==> src/rtl/alu_seq.sv <==
// alu_seq: sequential WIDTH-bit ALU with valid/ready handshake on both sides.
// Single-cycle ops finish in one clock; shifts iterate one bit per cycle and
// MUL runs a WIDTH-step shift-and-add in the BUSY state.
// Optional feature macro: ALU_SEQ_MUL_EN (defined: opcode 1010 is MUL;
// undefined: no multiplier is built and 1010 decodes as illegal).
// Ports:
//   clk, rst_n          clock (rising edge), async active-low reset
//   in_valid/in_ready   command handshake; operands latched on accept
//   alu_cmd, inA, inB   opcode and operands (inA[SHW-1:0] = shift amount)
//   sc_i                shift fill bit / add carry-in
//   out_valid/out_ready result handshake; result held until taken
//   rslt                registered result
//   sc_o                carry / borrow / last bit shifted out / MUL overflow
//   pari, zero          parity and zero of rslt (only while out_valid)
//   branch_bool         BNE taken
//   illegal             unsupported opcode
module alu_seq #(
  parameter int WIDTH = 8,
  parameter int SHW   = $clog2(WIDTH) + 1
) (
  input  logic             clk,
  input  logic             rst_n,
  input  logic             in_valid,
  output logic             in_ready,
  input  logic [3:0]       alu_cmd,
  input  logic [WIDTH-1:0] inA,
  input  logic [WIDTH-1:0] inB,
  input  logic             sc_i,
  output logic             out_valid,
  input  logic             out_ready,
  output logic [WIDTH-1:0] rslt,
  output logic             sc_o,
  output logic             pari,
  output logic             zero,
  output logic             branch_bool,
  output logic             illegal
);
  localparam logic [1:0] S_IDLE = 2'd0;
  localparam logic [1:0] S_BUSY = 2'd1;
  localparam logic [1:0] S_DONE = 2'd2;
  localparam logic [3:0] OP_LOAD  = 4'b0000;
  localparam logic [3:0] OP_STORE = 4'b0001;
  localparam logic [3:0] OP_XOR   = 4'b0010;
  localparam logic [3:0] OP_BNE   = 4'b0011;
  localparam logic [3:0] OP_ADD   = 4'b0100;
  localparam logic [3:0] OP_SUB   = 4'b0101;
  localparam logic [3:0] OP_LSL   = 4'b0110;
  localparam logic [3:0] OP_LSR   = 4'b0111;
  localparam logic [3:0] OP_LOADI = 4'b1000;
  localparam logic [3:0] OP_PARI  = 4'b1001;
  localparam logic [3:0] OP_MUL   = 4'b1010;
  localparam logic [3:0] OP_NOP   = 4'b1111;
  localparam logic [SHW-1:0] W_N  = SHW'(WIDTH);
`ifdef ALU_SEQ_MUL_EN
  localparam bit MUL_EN = 1'b1;
`else
  localparam bit MUL_EN = 1'b0;
`endif
  logic [1:0]       r_state;
  logic [3:0]       r_cmd;
  logic             r_fill;
  logic [SHW-1:0]   r_cnt;
  logic [WIDTH-1:0] r_lo;
  logic [WIDTH-1:0] r_rslt;
  logic             r_sc;
  logic             r_bb;
  logic             r_ill;
  logic             w_acc;
  logic             w_ne;
  logic [WIDTH:0]   w_add;
  logic [WIDTH:0]   w_sub;
  logic [SHW-1:0]   w_n;
  logic             w_multi;
  logic [WIDTH-1:0] w_res;
  logic             w_c;
  logic             w_bb;
  logic             w_ill;
  logic [WIDTH-1:0] w_lo_nx;
  logic             w_out;
  assign in_ready    = rst_n && (r_state == S_IDLE || (r_state == S_DONE && out_ready));
  assign w_acc       = in_valid && in_ready;
  assign out_valid   = r_state == S_DONE;
  assign rslt        = r_rslt;
  assign sc_o        = r_sc;
  assign branch_bool = r_bb;
  assign illegal     = r_ill;
  // Gated by out_valid so they read 0 in reset and never reflect a stale value.
  assign pari        = out_valid && ^r_rslt;
  assign zero        = out_valid && ~|r_rslt;
  assign w_ne  = inA != inB;
  assign w_add = {1'b0, inA} + {1'b0, inB} + {{WIDTH{1'b0}}, sc_i};
  assign w_sub = {1'b0, inA} - {1'b0, inB};
  // Shift count saturates at WIDTH: more steps would only repeat the fill bit.
  assign w_n   = inA[SHW-1:0] > W_N ? W_N : inA[SHW-1:0];
  assign w_multi = ((alu_cmd == OP_LSL || alu_cmd == OP_LSR) && w_n != '0) ||
                   (MUL_EN && alu_cmd == OP_MUL);
  always_comb begin
    w_res = '0;
    w_c   = 1'b0;
    w_bb  = 1'b0;
    w_ill = 1'b0;
    case (alu_cmd)
      OP_LOAD, OP_STORE, OP_NOP: w_res = inA;
      OP_XOR:   w_res = inA ^ inB;
      OP_BNE: begin
        w_res = {{(WIDTH-1){1'b0}}, w_ne};
        w_bb  = w_ne;
      end
      OP_ADD:   {w_c, w_res} = w_add;
      OP_SUB:   {w_c, w_res} = w_sub;
      OP_LSL, OP_LSR, OP_LOADI: w_res = inB;
      OP_PARI:  w_res = {{(WIDTH-1){1'b0}}, ^inA};
`ifdef ALU_SEQ_MUL_EN
      OP_MUL:   w_res = '0;
`endif
      default:  w_ill = 1'b1;
    endcase
  end
`ifdef ALU_SEQ_MUL_EN
  // Product lives in {r_hi, r_lo}; r_lo starts as the multiplier and is
  // consumed LSB-first while the partial product shifts in from the top.
  logic [WIDTH-1:0] r_a;
  logic [WIDTH-1:0] r_hi;
  logic [WIDTH:0]   w_sum;
  logic [WIDTH-1:0] w_hi_nx;
  logic [WIDTH-1:0] w_mlo_nx;
  assign w_sum = {1'b0, r_hi} + (r_lo[0] ? {1'b0, r_a} : '0);
  assign {w_hi_nx, w_mlo_nx} = {w_sum, r_lo[WIDTH-1:1]};
  always_ff @(posedge clk or negedge rst_n) begin
    if (!rst_n) begin
      r_a  <= '0;
      r_hi <= '0;
    end else if (w_acc) begin
      r_a  <= inA;
      r_hi <= '0;
    end else if (r_state == S_BUSY) begin
      r_hi <= w_hi_nx;
    end
  end
`endif
  always_comb begin
    w_lo_nx = r_cmd == OP_LSL ? {r_lo[WIDTH-2:0], r_fill} : {r_fill, r_lo[WIDTH-1:1]};
    w_out   = r_cmd == OP_LSL ? r_lo[WIDTH-1] : r_lo[0];
`ifdef ALU_SEQ_MUL_EN
    w_lo_nx = r_cmd == OP_MUL ? w_mlo_nx : w_lo_nx;
    w_out   = r_cmd == OP_MUL ? |w_hi_nx : w_out;
`endif
  end
  always_ff @(posedge clk or negedge rst_n) begin
    if (!rst_n) begin
      r_state <= S_IDLE;
      r_cmd   <= '0;
      r_fill  <= 1'b0;
      r_cnt   <= '0;
      r_lo    <= '0;
      r_rslt  <= '0;
      r_sc    <= 1'b0;
      r_bb    <= 1'b0;
      r_ill   <= 1'b0;
    end else if (w_acc) begin
      r_state <= w_multi ? S_BUSY : S_DONE;
      r_cmd   <= alu_cmd;
      r_fill  <= sc_i;
      r_cnt   <= alu_cmd == OP_MUL ? W_N : w_n;
      r_lo    <= inB;
      r_rslt  <= w_res;
      r_sc    <= w_c;
      r_bb    <= w_bb;
      r_ill   <= w_ill;
    end else if (r_state == S_BUSY) begin
      r_cnt <= r_cnt - 1'b1;
      r_lo  <= w_lo_nx;
      if (r_cnt == SHW'(1)) begin
        r_state <= S_DONE;
        r_rslt  <= w_lo_nx;
        r_sc    <= w_out;
      end
    end else if (r_state == S_DONE && out_ready) begin
      r_state <= S_IDLE;
    end
  end
endmodule

==> config.mk <==
export PLATFORM = ihp-sg13g2
export DESIGN_NAME = alu_seq
export DESIGN_NICKNAME = d
export VERILOG_FILES = /design/src/rtl/alu_seq.sv
export SDC_FILE = /design/constraint.sdc
export NUM_CORES = 1
export LEC_CHECK = 0
export BUFFER_PORTS_ARGS = -buffer_cell sg13g2_buf_2
export CELL_PAD_IN_SITES_DETAIL_PLACEMENT = 0
export CELL_PAD_IN_SITES_GLOBAL_PLACEMENT = 1
export CORE_UTILIZATION = 35
export DETAILED_ROUTE_END_ITERATION = 8
export PLACE_DENSITY_LB_ADDON = 0.08
export SLEW_MARGIN = 20
export SYNTH_ARGS = -nofsm -noshare
export SYNTH_HDL_FRONTEND = slang
export SYNTH_SLANG_ARGS = --single-unit
export TNS_END_PERCENT = 1
==> constraint.sdc <==
create_clock -name clk -period 1.65 [get_ports clk]
set_clock_uncertainty 0.1 [all_clocks]
set_input_delay 0.33 -clock clk [delete_from_list [all_inputs] [get_ports clk]]
set_output_delay 0.33 -clock clk [all_outputs]
set_load 0.05 [all_outputs]
### After elaboration in Yosys (flattened, before gate mapping)

Cells that the tools add are included.

| storage, ports and cells | value |
|---|---|
| flip-flop bits (word level) | 30 |
| bits in latches | 0 |
| RAM bits | 0 |
| ROM bits | 0 |
| input port bits | 25 |
| logic and storage cells | 78 |
| memories | 0 |

| cells by class | value |
|---|---|
| $add $sub $neg | 4 |
| multipliers | 0 |
| div/mod/pow operators | 0 |
| order comparisons | 1 |
| equal/unequal tests | 17 |
| shifts and indexed selects | 0 |
| mux-type cells | 23 |
| bitwise logic cells | 1 |
| reductions and logical operators | 23 |

Operator list:

| kind | count |
|---|---|
| $pmux W8 S7 | 1 |
| $mux W8 | 6 |
| $eq A4 B3 Y1 const B | 5 |
| $eq A4 B4 Y1 const B | 4 |
| $mux W4 | 4 |
| $reduce_xor A8 Y1 | 2 |
| $reduce_or A11 Y1 | 1 |
| $mux W2 | 5 |
| $add A8 B8 Y9 | 1 |
| $add A9 B1 Y9 | 1 |
| $sub A8 B8 Y9 | 1 |
| $eq A4 B1 Y1 const B | 2 |
| $eq A4 B2 Y1 const B | 2 |
| $ne A8 B8 Y1 | 1 |
| $reduce_or A8 Y1 | 1 |
| $xor A8 B8 Y8 | 1 |
| $logic_and A1 B1 Y1 | 6 |
| $mux W1 | 6 |
| $reduce_or A3 Y1 | 2 |
| $gt A4 B4 Y1 const B | 1 |
| $logic_not A4 Y1 | 1 |
| $reduce_and A2 Y1 | 2 |
| $reduce_bool A2 Y1 | 2 |
| $reduce_bool A4 Y1 | 1 |
| other kinds (9) | 10 |

### Longest topological paths before layout

Gate-level depths: netlist of the first run.

| depth | value |
|---|---|
| depth after elaboration | 7 |
| mapped depth | 9 |
| gate-level depth less buffers | 7 |

### Worst setup path after synthesis of the first run

OpenSTA, ideal clock, no wires.

| timing path | value |
|---|---|
| path kind | in2reg |
| start point | input rst_n |
| end point | register r_cnt[2] |
| library setup time | 0.122 ns |
| data arrival time | 1.443 ns |
| required time | 1.428 ns |
| setup slack | -0.015 ns |
| stages | 8 |
| buffers on the path | 1 |
| path through | nand2b_1 nor2_1 nand2_1 buf_1 nor3_2 a22oi_1 o21ai_1 nor2b_1 |

| on the way | value |
|---|---|
| word-level cells in the longest chain between the ends | 3 |
| elaborated cells on any way between the ends | 4 |

Ends and longest elaborated chain:

| item | RTL line | source |
|---|---|---|
| start, declared | 22 | `input logic rst_n,` |
| $logic_and A1 B1 Y1 * | 80 | `assign in_ready = rst_n && (r_state == S_IDLE \|\| (r_state == S_DONE && out_ready));` |
| via in_ready | 24 | `output logic in_ready,` |
| $logic_and A1 B1 Y1 * | 81 | `assign w_acc = in_valid && in_ready;` |
| $mux W4 / $reduce_bool A2 Y1 (equally long branches) | -- |  |
| end signal, assigned | 164 | `r_cnt <= alu_cmd == OP_MUL ? W_N : w_n;` |
| end signal, assigned | 171 | `r_cnt <= r_cnt - 1'b1;` |
| end, declared | 62 | `logic [SHW-1:0] r_cnt;` |

The timed path passes the listed nets; every way through them passes the cells marked *.
A chain may end at the register's enable or synchronous reset.

### Worst setup path in the final report of the first run

| timing path | value |
|---|---|
| start point | input inB[1] |
| end point | register r_rslt[7], in the netlist rslt[7] |

| on the way | value |
|---|---|
| word-level cells in the longest chain between the ends | 4 |
| elaborated cells on any way between the ends | 5 |

Ends and longest elaborated chain:

| item | RTL line | source |
|---|---|---|
| start, declared | 27 | `input logic [WIDTH-1:0] inB,` |
| $add A8 B8 Y9 | 91 | `assign w_add = {1'b0, inA} + {1'b0, inB} + {{WIDTH{1'b0}}, sc_i};` |
| $add A9 B1 Y9 | 91 |  |
| $pmux W8 S7 * | 102 | `case (alu_cmd)` |
| $mux W8 * | 160 | `end else if (w_acc) begin` |
| end signal, assigned | 166 | `r_rslt <= w_res;` |
| end signal, assigned | 175 | `r_rslt <= w_lo_nx;` |
| end, declared | 64 | `logic [WIDTH-1:0] r_rslt;` |

Every way passes the cells marked *; elsewhere a longest branch is shown, timed or not.

==> results of run 1 <==
[worst min path at each step]
| stage | slack (ns) | startpoint | end | cells after the start |
|---|---|---|---|---|
| final | 0.19 | r_cmd[0]$_DFFE_PN0P_ | r_cmd[0]$_DFFE_PN0P_ | 2 |
| after global routing | 0.21 | r_cmd[0]$_DFFE_PN0P_ | r_cmd[0]$_DFFE_PN0P_ | 2 |
| after CTS | 0.19 | r_cmd[3]$_DFFE_PN0P_ | r_cmd[3]$_DFFE_PN0P_ | 2 |
| after detailed placement | 0.18 | r_cmd[3]$_DFFE_PN0P_ | r_cmd[3]$_DFFE_PN0P_ | 2 |
| after global placement | 0.17 | r_cmd[0]$_DFFE_PN0P_ | r_cmd[0]$_DFFE_PN0P_ | 2 |
| after floorplan | 0.16 | r_cmd[1]$_DFFE_PN0P_ | r_cmd[1]$_DFFE_PN0P_ | 2 |
[cell families (layout without fill, tap and decap cells)]
group | Yosys count | count (layout)
flops | 30 | 30
mux | 11 | 11
xor+xnor | 27 | 27
compound gates | 128 | 128
simple gates | 177 | 177
buf+inv | 61 | 167
[per-layer routing]
metal / vias to the layer above / global-route usage [%] / part of all wire [%]
Metal2: 1541 / 18.3 / 49
Metal1: 1766 / - / -
Metal4: 4 / 0.142 / 3.7
Metal3: 58 / 12.5 / 47
Metal5: - / 0 / 0.11
[through the flow]
stage               hold slack (ns)  area, µm²  worst slack [ns]  power (mW)  cells
floorplan                     0.163       5410            0.0557        2.73    434
global placement              0.175       6110           -0.0934        3.20    529
detailed placement            0.179       6110            -0.105        3.21    529
CTS                           0.190       6250             0.134        3.59    540
global route                  0.210       6250            0.0302        3.81    540
finish                        0.188       6250             0.125        3.57    540
[flip-flops by register name (all words and copies together) (netlist names)]
name	flops
r_state	2
branch_bool	1
r_fill	1
sc_o	1
illegal	1
rslt	8
r_cmd	4
r_cnt	4
r_lo	8
[critical path, stage by stage]
cell and delay [ns]:
buf_2 0.07, nand2b_2 0.10, a221oi_1 0.23, o21ai_1 0.14, a221oi_1 0.19, buf_2 0.16, or3_1 0.10, and4_1 0.15
a22oi_1 0.06
[final cells by class]
type,count,area (µm²),area share (%)
timing repair buffer,134,1060,16.9
sequential,30,1470,23.5
multi-input combinational,343,3460,55.4
clock buffer,9,131,2.09
clock inverter,2,10.9,0.174
inverter,22,120,1.92
[power by group through the flow]
| stage | registers (mW) | logic, mW | clock network, mW |
|---|---|---|---|
| 2_1_floorplan | 1.76 | 0.969 | 0 |
| 3_3_place_gp | 1.64 | 1.56 | 0 |
| 3_5_place_dp | 1.64 | 1.57 | 0 |
| 4_1_cts | 1.64 | 1.58 | 0.382 |
| 5_1_grt | 1.67 | 1.72 | 0.410 |
| 6_report | 1.63 | 1.56 | 0.370 |
[synthesized netlist by cell type]
| master | instances |
|---|---|
| nor4_1 | 7 |
| or3_1 | 3 |
| nand4_1 | 5 |
| buf_4 | 1 |
| and3_1 | 2 |
| nor3_2 | 2 |
| buf_2 | 7 |
| nand2_1 | 42 |
| a21o_1 | 1 |
| inv_1 | 22 |
| or4_1 | 2 |
| and4_1 | 5 |
| buf_16 | 1 |
| mux2_1 | 11 |
| nor2_1 | 30 |
| o21ai_1 | 64 |
| a22oi_1 | 31 |
| dfrbpq_1 | 30 |
| a21oi_1 | 24 |
| nand3_1 | 13 |
| nor4_2 | 2 |
| or2_1 | 10 |
| a221oi_1 | 8 |
| nor2b_1 | 13 |
| xor2_1 | 6 |
| nor3_1 | 14 |
| and2_1 | 11 |
| nand2b_2 | 1 |
| nand3b_1 | 1 |
| buf_1 | 29 |
| buf_8 | 1 |
| xnor2_1 | 21 |
| nand2b_1 | 14 |
[cells in the final DEF (no fill, tap or decap), types with 2 or more instances in the layout]
cell type and count:
buf_1 86, o21ai_1 64, buf_2 48, nand2_1 42, a22oi_1 31, dfrbpq_1 30
nor2_1 29, inv_1 24, a21oi_1 24, xnor2_1 21, nand2b_1 14, nor3_1 14
nor2b_1 13, nand3_1 13, and2_1 11, mux2_1 11, or2_1 10, buf_4 9
a221oi_1 8, nor4_1 7, xor2_1 6, and4_1 5, nand4_1 5, or3_1 3
and3_1 2, nor3_2 2, or4_1 2, nor4_2 2
==> reports/qor.yml, run 1 <==
rsz0062_at_grt: "false"
dr_wl_metal4_um: 523
synthTopCellsByArea: "dfrbpq_1 27%, o21ai_1 11%, a22oi_1 6.2%"
clk_pin_slew_ns: 0.04
syn_area_per_cell_um2: 12.5
cap_violations: 0
rows: 32
finalSetupViolations: 0
grt_first_pass_wirelength_um: 22100
track_usage_pct: 7.57
first_iter_violations: 196
cts_buffers: 9
first_pass_iters: 4
crit_end: "rslt[7]$_DFFE_PN0P_"
synth_area_leader_cell: "dfrbpq_1"
tightest_slew_ns: 0.362
io_pins: 40
critPathArrivalTime_ns: 1.51
post-route-drc-count: 0
syn_inst: 434
crit_path_start: "inB[1]"
vias: 3369
reg2reg_depth: 8
initial_core_util_pct: 36.1
p_per_area_nw_per_um2: 570
drv_fanout: 0
r2r-end: "sc_o$_DFFE_PN0P_"
yosysSeqAreaShare_pct: 27.2
fp.dieH_um: 159
area_growth_pct: 15.7
antenna_cells: 0
clkLatencyLatePin_ns: 0.22
hp-class: "reg -> reg"
htreeDepth: 3
synth.distinct_cells: 33
maxSlewViolCount: 0
port_buffers: 39
ctsHoldBuffers: 0
ant_nets: 0
cts_resized: 0
ys_ff_latch: 30
endpoint_kind: "flop"
nWellTaps: 0
muxShareOfSynthArea_pct: 3.69
synth_compound_area_share_pct: 23.4
leakage_nw: 563
synth_top_cell_area_share_pct: 27.2
hold_violations: 0
worstSetupPathType: "in -> reg"
timing.final.crit_period_ns: 1.53
synth-xor-area-share_pct: 7.25
die_width_um: 159
wl_per_cell_um: 25.8
metal3WireLength_um: 6520
status: "finished clean"
yosys.area_share.simple_pct: 29.6
ir_worst_vdd_v: 0.0125
p_comb_share_pct: 43.9
power.switching_mw: 1.28
clock.fmax_mhz: 656
postLayoutCoreUtil_pct: 41.7
syn_area_um2: 5410
cts_setup_buffers: 0
grt_overflow: 0
cp.required_ns: 1.64
fillCellCount: 998
finalSetupTns_ns: 0
ys_warn_count: 1
r2r_start: "r_state[0]$_DFFE_PN0P_"
reg2reg_slack_ns: 0.24
start_kind: "input pin"
drive_above_1_share_pct: 11.7
p_seq_share_pct: 45.8
metal2Wirelength_um: 6900
drt-total-wl_um: 14000
synth_comb_area_leader: "simple AND/OR/NAND/NOR gates"
switching_share_pct: 35.9
antenna_found_initial: 0
clock_path_buffers: 2
clkPwrFrac_pct: 10.4
core-area_um2: 15000
root_buffer: "buf_4"
crit_fanout: 6
fin_crit_sh_pct: 92.4
vias_per_cell: 6.24
internal_power_mw: 2.29
grt_max_degree: 9
dp_hpwl_um: 11600
grt_pass1_vias: 3466
dieArea_um2: 25400
cts_tree: "done"
synth.net_count: 459
slew_headroom_pct: 85.5
place.gp.congestion: 0.501
fin_nets: 565
cts_sinks: 30
No activity file was read; power rests on OpenSTA's default activity.
==> inputs of run 2 (changes only) <==
--- a/config.mk
+++ b/config.mk
@@ -5,11 +5,11 @@
 export SDC_FILE = /design/constraint.sdc
 export NUM_CORES = 1
 export LEC_CHECK = 0
-export BUFFER_PORTS_ARGS = -buffer_cell sg13g2_buf_2
 export CELL_PAD_IN_SITES_DETAIL_PLACEMENT = 0
 export CELL_PAD_IN_SITES_GLOBAL_PLACEMENT = 1
 export CORE_UTILIZATION = 35
 export DETAILED_ROUTE_END_ITERATION = 8
+export DONT_BUFFER_PORTS = 1
 export PLACE_DENSITY_LB_ADDON = 0.08
 export SLEW_MARGIN = 20
 export SYNTH_ARGS = -nofsm -noshare
==> reports/qor.yml, run 2 (synthesized netlist as in run 1, its figures left out) <==
status: "finished clean"
htreeDepth: 3
grt_overflow: 0
dr_wl_metal4_um: 292
ant_nets: 0
hold_violations: 0
cts_tree: "done"
switching_share_pct: 35.2
drive_above_1_share_pct: 4.87
drt-total-wl_um: 13700
cts_sinks: 30
holdWs_ns: 0.104
crit_family: "compound AO/OA/AOI/OAI gates"
finalSetupViolations: 0
grt_first_pass_wirelength_um: 21100
die_width_um: 159
leakage_nw: 599
critical_path.cell_chain: "nand2b_2, a221oi_1, o21ai_1, a221oi_1, buf_2, or3_1, and4_1, a22oi_1"
final_cell_mix: "64 x o21ai_1, 42 x nand2_1, 39 x buf_1"
first_iter_violations: 149
grt_pass1_vias: 3088
vias: 3088
path_buf_inv: 1
dp_hpwl_um: 10700
tightest_slew_ns: 0.358
initial_core_util_pct: 36.1
metal3WireLength_um: 6770
seqCellArea_um2: 1470
cap_violations: 0
fillCellCount: 1025
rows: 32
clk_pin_slew_ns: 0.04
drv_fanout: 0
core-area_um2: 15000
worstSetupPathType: "in -> reg"
wl_per_cell_um: 30.3
r2r_start: "r_state[0]$_DFFE_PN0P_"
fin_crit_sh_pct: 88.1
cts_buffers: 9
fp.dieH_um: 159
power.switching_mw: 1.20
multi_input_area_um2: 3460
crit_fanout: 10
internal_power_mw: 2.21
endpoint_kind: "flop"
rsz0062_at_grt: "false"
stdcell_area_um2: 5560
cp.required_ns: 1.64
nWellTaps: 0
io_pins: 40
antenna_found_initial: 0
maxSlewViolCount: 0
area_growth_pct: 2.85
timing.final.crit_period_ns: 1.45
post-route-drc-count: 0
first_pass_iters: 5
vias_per_cell: 6.83
p_seq_share_pct: 48.3
hp-class: "in -> async"
clock_path_buffers: 2
final_common_cell: "o21ai_1"
clkPwrFrac_pct: 11.2
port_buffers: 0
final_cell_count_no_fill: 452
reg2reg_slack_ns: 0.21
ctsHoldBuffers: 0
p_total_mw: 3.41
clock.fmax_mhz: 688
ir_worst_vdd_v: 0.0142
place.gp.congestion: 0.488
metal2Wirelength_um: 6640
r2r-end: "sc_o$_DFFE_PN0P_"
critPathArrivalTime_ns: 1.44
track_usage_pct: 7.35
cts_setup_buffers: 0
clkLatencyLatePin_ns: 0.22
antenna_cells: 0
slew_headroom_pct: 85.7
cts_resized: 0
root_buffer: "buf_4"
crit_top_cell: "a221oi_1"
fin_nets: 477
grt_max_degree: 32
reg2reg_depth: 8
place_inst: 441
critPathSlowestCell: "a221oi_1"
start_kind: "input pin"
p_per_area_nw_per_um2: 614
cpPeakStageDelay_ns: 0.23
dieArea_um2: 25400
p_comb_share_pct: 40.5
dpl-instance-area_um2: 5420
==> run 2: cell count changes in the layout (fill, tap and decap cells not counted), sizes merged <==
cell	previous run	this run
buf	143	55
==> run 2: worst max path at each step <==
stage | slack [ns] | endpoint | from | cells past startpoint
floorplan | 0.06 | rslt[7]$_DFFE_PN0P_ | inB[1] | 9
global placement | 0.01 | rslt[7]$_DFFE_PN0P_ | inB[1] | 8
detailed placement | -0.02 | rslt[7]$_DFFE_PN0P_ | inB[1] | 8
CTS | 0.18 | pari | rslt[0]$_DFFE_PN0P_ | 4
global route | 0.1 | sc_o$_DFFE_PN0P_ | r_state[0]$_DFFE_PN0P_ | 8
finish | 0.20 | rslt[7]$_DFFE_PN0P_ | inB[1] | 8
==> run 2: metrics by stage <==
stage / util, % / TNS [ns] / setup slack, ns
2_1_floorplan: - / 0 / 0.0557
3_3_place_gp: 36.2 / 0 / 0.0115
3_5_place_dp: 36.2 / -0.0183 / -0.0183
4_1_cts: 37.1 / 0 / 0.179
5_1_grt: 37.1 / 0 / 0.0958
6_report: 37.1 / 0 / 0.197
==> run 2: cell type report <==
class / count / area share, %
clock buffers: 9 / 2.35
clock inverters: 2 / 0.196
inverters: 22 / 2.15
multi-input cells: 343 / 62.3
flip-flops and latches: 30 / 26.4
repair buffers: 46 / 6.59
==> run 2: power groups by stage <==
stage	Combinational [mW]	Sequential, mW	Clock (mW)
after floorplan	0.969	1.76	0
after global placement	1.39	1.66	0
after detailed placement	1.39	1.66	0
after CTS	1.39	1.65	0.394
after global routing	1.52	1.68	0.422
final	1.38	1.65	0.384
==> run 2: worst reg2reg max path, delay by kind of cell (launching register included) <==
family	cells	stage delay, ns
AO/OA/AOI/OAI	2	0.30
buffers and inverters	1	0.13
AND/OR/NAND/NOR	5	0.57
flip-flops	1	0.21
==> run 2: per-layer routing <==
layer   GRT usage [%]  vias up  share of wire [%]
Metal5              0        -                  0
Metal4              0        0                2.1
Metal3           12.7       66                 49
Metal2           17.1     1445                 48
Metal1              -     1577                  -
==> inputs of run 3 (changes only) <==
--- a/config.mk
+++ b/config.mk
@@ -5,6 +5,7 @@
 export SDC_FILE = /design/constraint.sdc
 export NUM_CORES = 1
 export LEC_CHECK = 0
+export ABC_AREA = 1
 export CELL_PAD_IN_SITES_DETAIL_PLACEMENT = 0
 export CELL_PAD_IN_SITES_GLOBAL_PLACEMENT = 1
 export CORE_UTILIZATION = 35
==> reports/qor.yml, run 3 <==
dp_hpwl_um: 8370
synthTopCellsByArea: "dfrbpq_1 34%, o21ai_1 8.9%, nand2_1 8.8%"
place_inst: 395
vias_per_cell: 6.04
leakage_nw: 479
dieArea_um2: 21600
ant_nets: 0
grt_overflow: 0
postLayoutCoreUtil_pct: 39.5
synth_top_cell_area_share_pct: 33.5
fp.dieH_um: 147
finalSetupViolations: 0
cts_setup_buffers: 0
cts_resized: 0
critPathArrivalTime_ns: 1.05
ys_ff_latch: 30
p_per_area_nw_per_um2: 698
fin_ws_ns: 0.167
holdWs_ns: 0.0987
metal2Wirelength_um: 5270
tightest_slew_ns: 0.274
dp_slack_ns: -0.0371
rows: 29
maxSlewViolCount: 0
drv_fanout: 0
ys_warn_count: 1
rsz0062_at_grt: "false"
final_cell_count_no_fill: 406
clk_pin_slew_ns: 0.04
cap_violations: 0
fillCellCount: 791
cp.required_ns: 1.22
grt_max_degree: 32
antenna_found_initial: 0
worstSetupPathType: "reg -> out"
start_kind: "flop"
grt_first_pass_wirelength_um: 16500
syn_area_per_cell_um2: 12.3
area_growth_pct: 9.89
htreeDepth: 3
finalSetupTns_ns: 0
core-area_um2: 12200
grt_pass1_vias: 2653
initial_core_util_pct: 35.9
synth_area_leader_cell: "dfrbpq_1"
stdcell_area_um2: 4820
first_iter_violations: 90
wl_per_cell_um: 25.4
drive_above_1_share_pct: 8.87
cts_tree: "done"
status: "finished clean"
hold_violations: 0
clkLatencyLatePin_ns: 0.23
root_buffer: "buf_4"
antenna_cells: 0
post-route-drc-count: 0
dpl-instance-area_um2: 4680
place.gp.congestion: 0.474
yosysMostFrequentCell: "nand2_1"
synth.distinct_cells: 29
final_cell_mix: "53 x nand2_1, 50 x inv_1, 43 x o21ai_1"
drt-total-wl_um: 10300
synth.net_count: 382
metal3WireLength_um: 4880
ctsHoldBuffers: 0
syn_area_um2: 4380
fin_nets: 431
crit_fanout: 4
reg2reg_depth: 10
cts_buffers: 9
die_width_um: 147
ys.flop_type: "dfrbpq_1"
track_usage_pct: 6.85
port_buffers: 0
p_total_mw: 3.36
timing.final.crit_period_ns: 1.48
clock.fmax_mhz: 674
fin_crit_sh_pct: 89.9
cts_sinks: 30
synth_common_cells: "53 x nand2_1, 48 x inv_1, 43 x o21ai_1"
yosysSeqAreaShare_pct: 33.5
dr_wl_metal4_um: 143
endpoint_kind: "output port"
final_common_cell: "nand2_1"
ir_worst_vdd_v: 0.0109
syn_inst: 357
io_pins: 40
nWellTaps: 0
first_pass_iters: 4
hp-class: "in -> async"
slew_headroom_pct: 89.1
clock_path_buffers: 2
vias: 2453
[run 3: changes by cell type after synthesis, sizes merged, moves of 14 or more]
cell	change
buf	-32
nor3	-14
o21ai	-21
nand3	+14
inv	+28
nand2	+23
a22oi	-18
[run 3: critical path, cell delays in order, from the launching register on]
cell and delay, ns:
dfrbpq_1 0.22, xor2_1 0.13, xor2_1 0.16, o21ai_1 0.09, a21oi_1 0.07, buf_2 0.15
[run 3: power breakdown]
part           switching [mW]  internal [mW]
combinational           0.853          0.442
sequential              0.202           1.47
clock                   0.189          0.203
[run 3: cell families (layout without fill, tap and decap cells)]
family | count (synthesis) | count (layout) | synth area share [%]
DFF | 30 | 30 | 33.5
xor gates and xnor gates | 22 | 22 | 7.29
and+or+nand+nor | 150 | 150 | 29.5
AOI/OAI and AO/OA | 98 | 98 | 21.8
buffers and inverters | 57 | 106 | 7.87
[run 3: routing by layer]
layer	vias to the layer above	part of all wire [%]	global-route usage, %
Metal1	1326	-	-
Metal2	1103	51	16.3
Metal3	24	47	11.4
Metal4	0	1.4	0.257
Metal5	-	0	0
[run 3: final cells by class]
cell class	count	area [µm²]	share of cell area, %
clock inverters	2	10.9	0.226
flip-flops and latches	30	1470	30.5
inverters	50	276	5.73
clock buffers	9	131	2.71
repair buffers	45	350	7.27
multi-input cells	270	2580	53.6
[run 3: path summary, 6_finish.rpt]
path,slack (ns),end,startpoint
min in group clk,0.11,r_cnt[0]$_DFFE_PN0P_,inA[0]
worst max register to register,0.33,rslt[2]$_DFFE_PN0P_,r_state[0]$_DFFE_PN0P_
worst min-delay path,0.1,r_cmd[1]$_DFFE_PN0P_,rst_n
worst min register to register,0.19,r_cmd[1]$_DFFE_PN0P_,r_cmd[1]$_DFFE_PN0P_
worst max-delay path,0.17,pari,rslt[4]$_DFFE_PN0P_
max in group asynchronous,1.31,r_lo[5]$_DFFE_PN0P_,rst_n
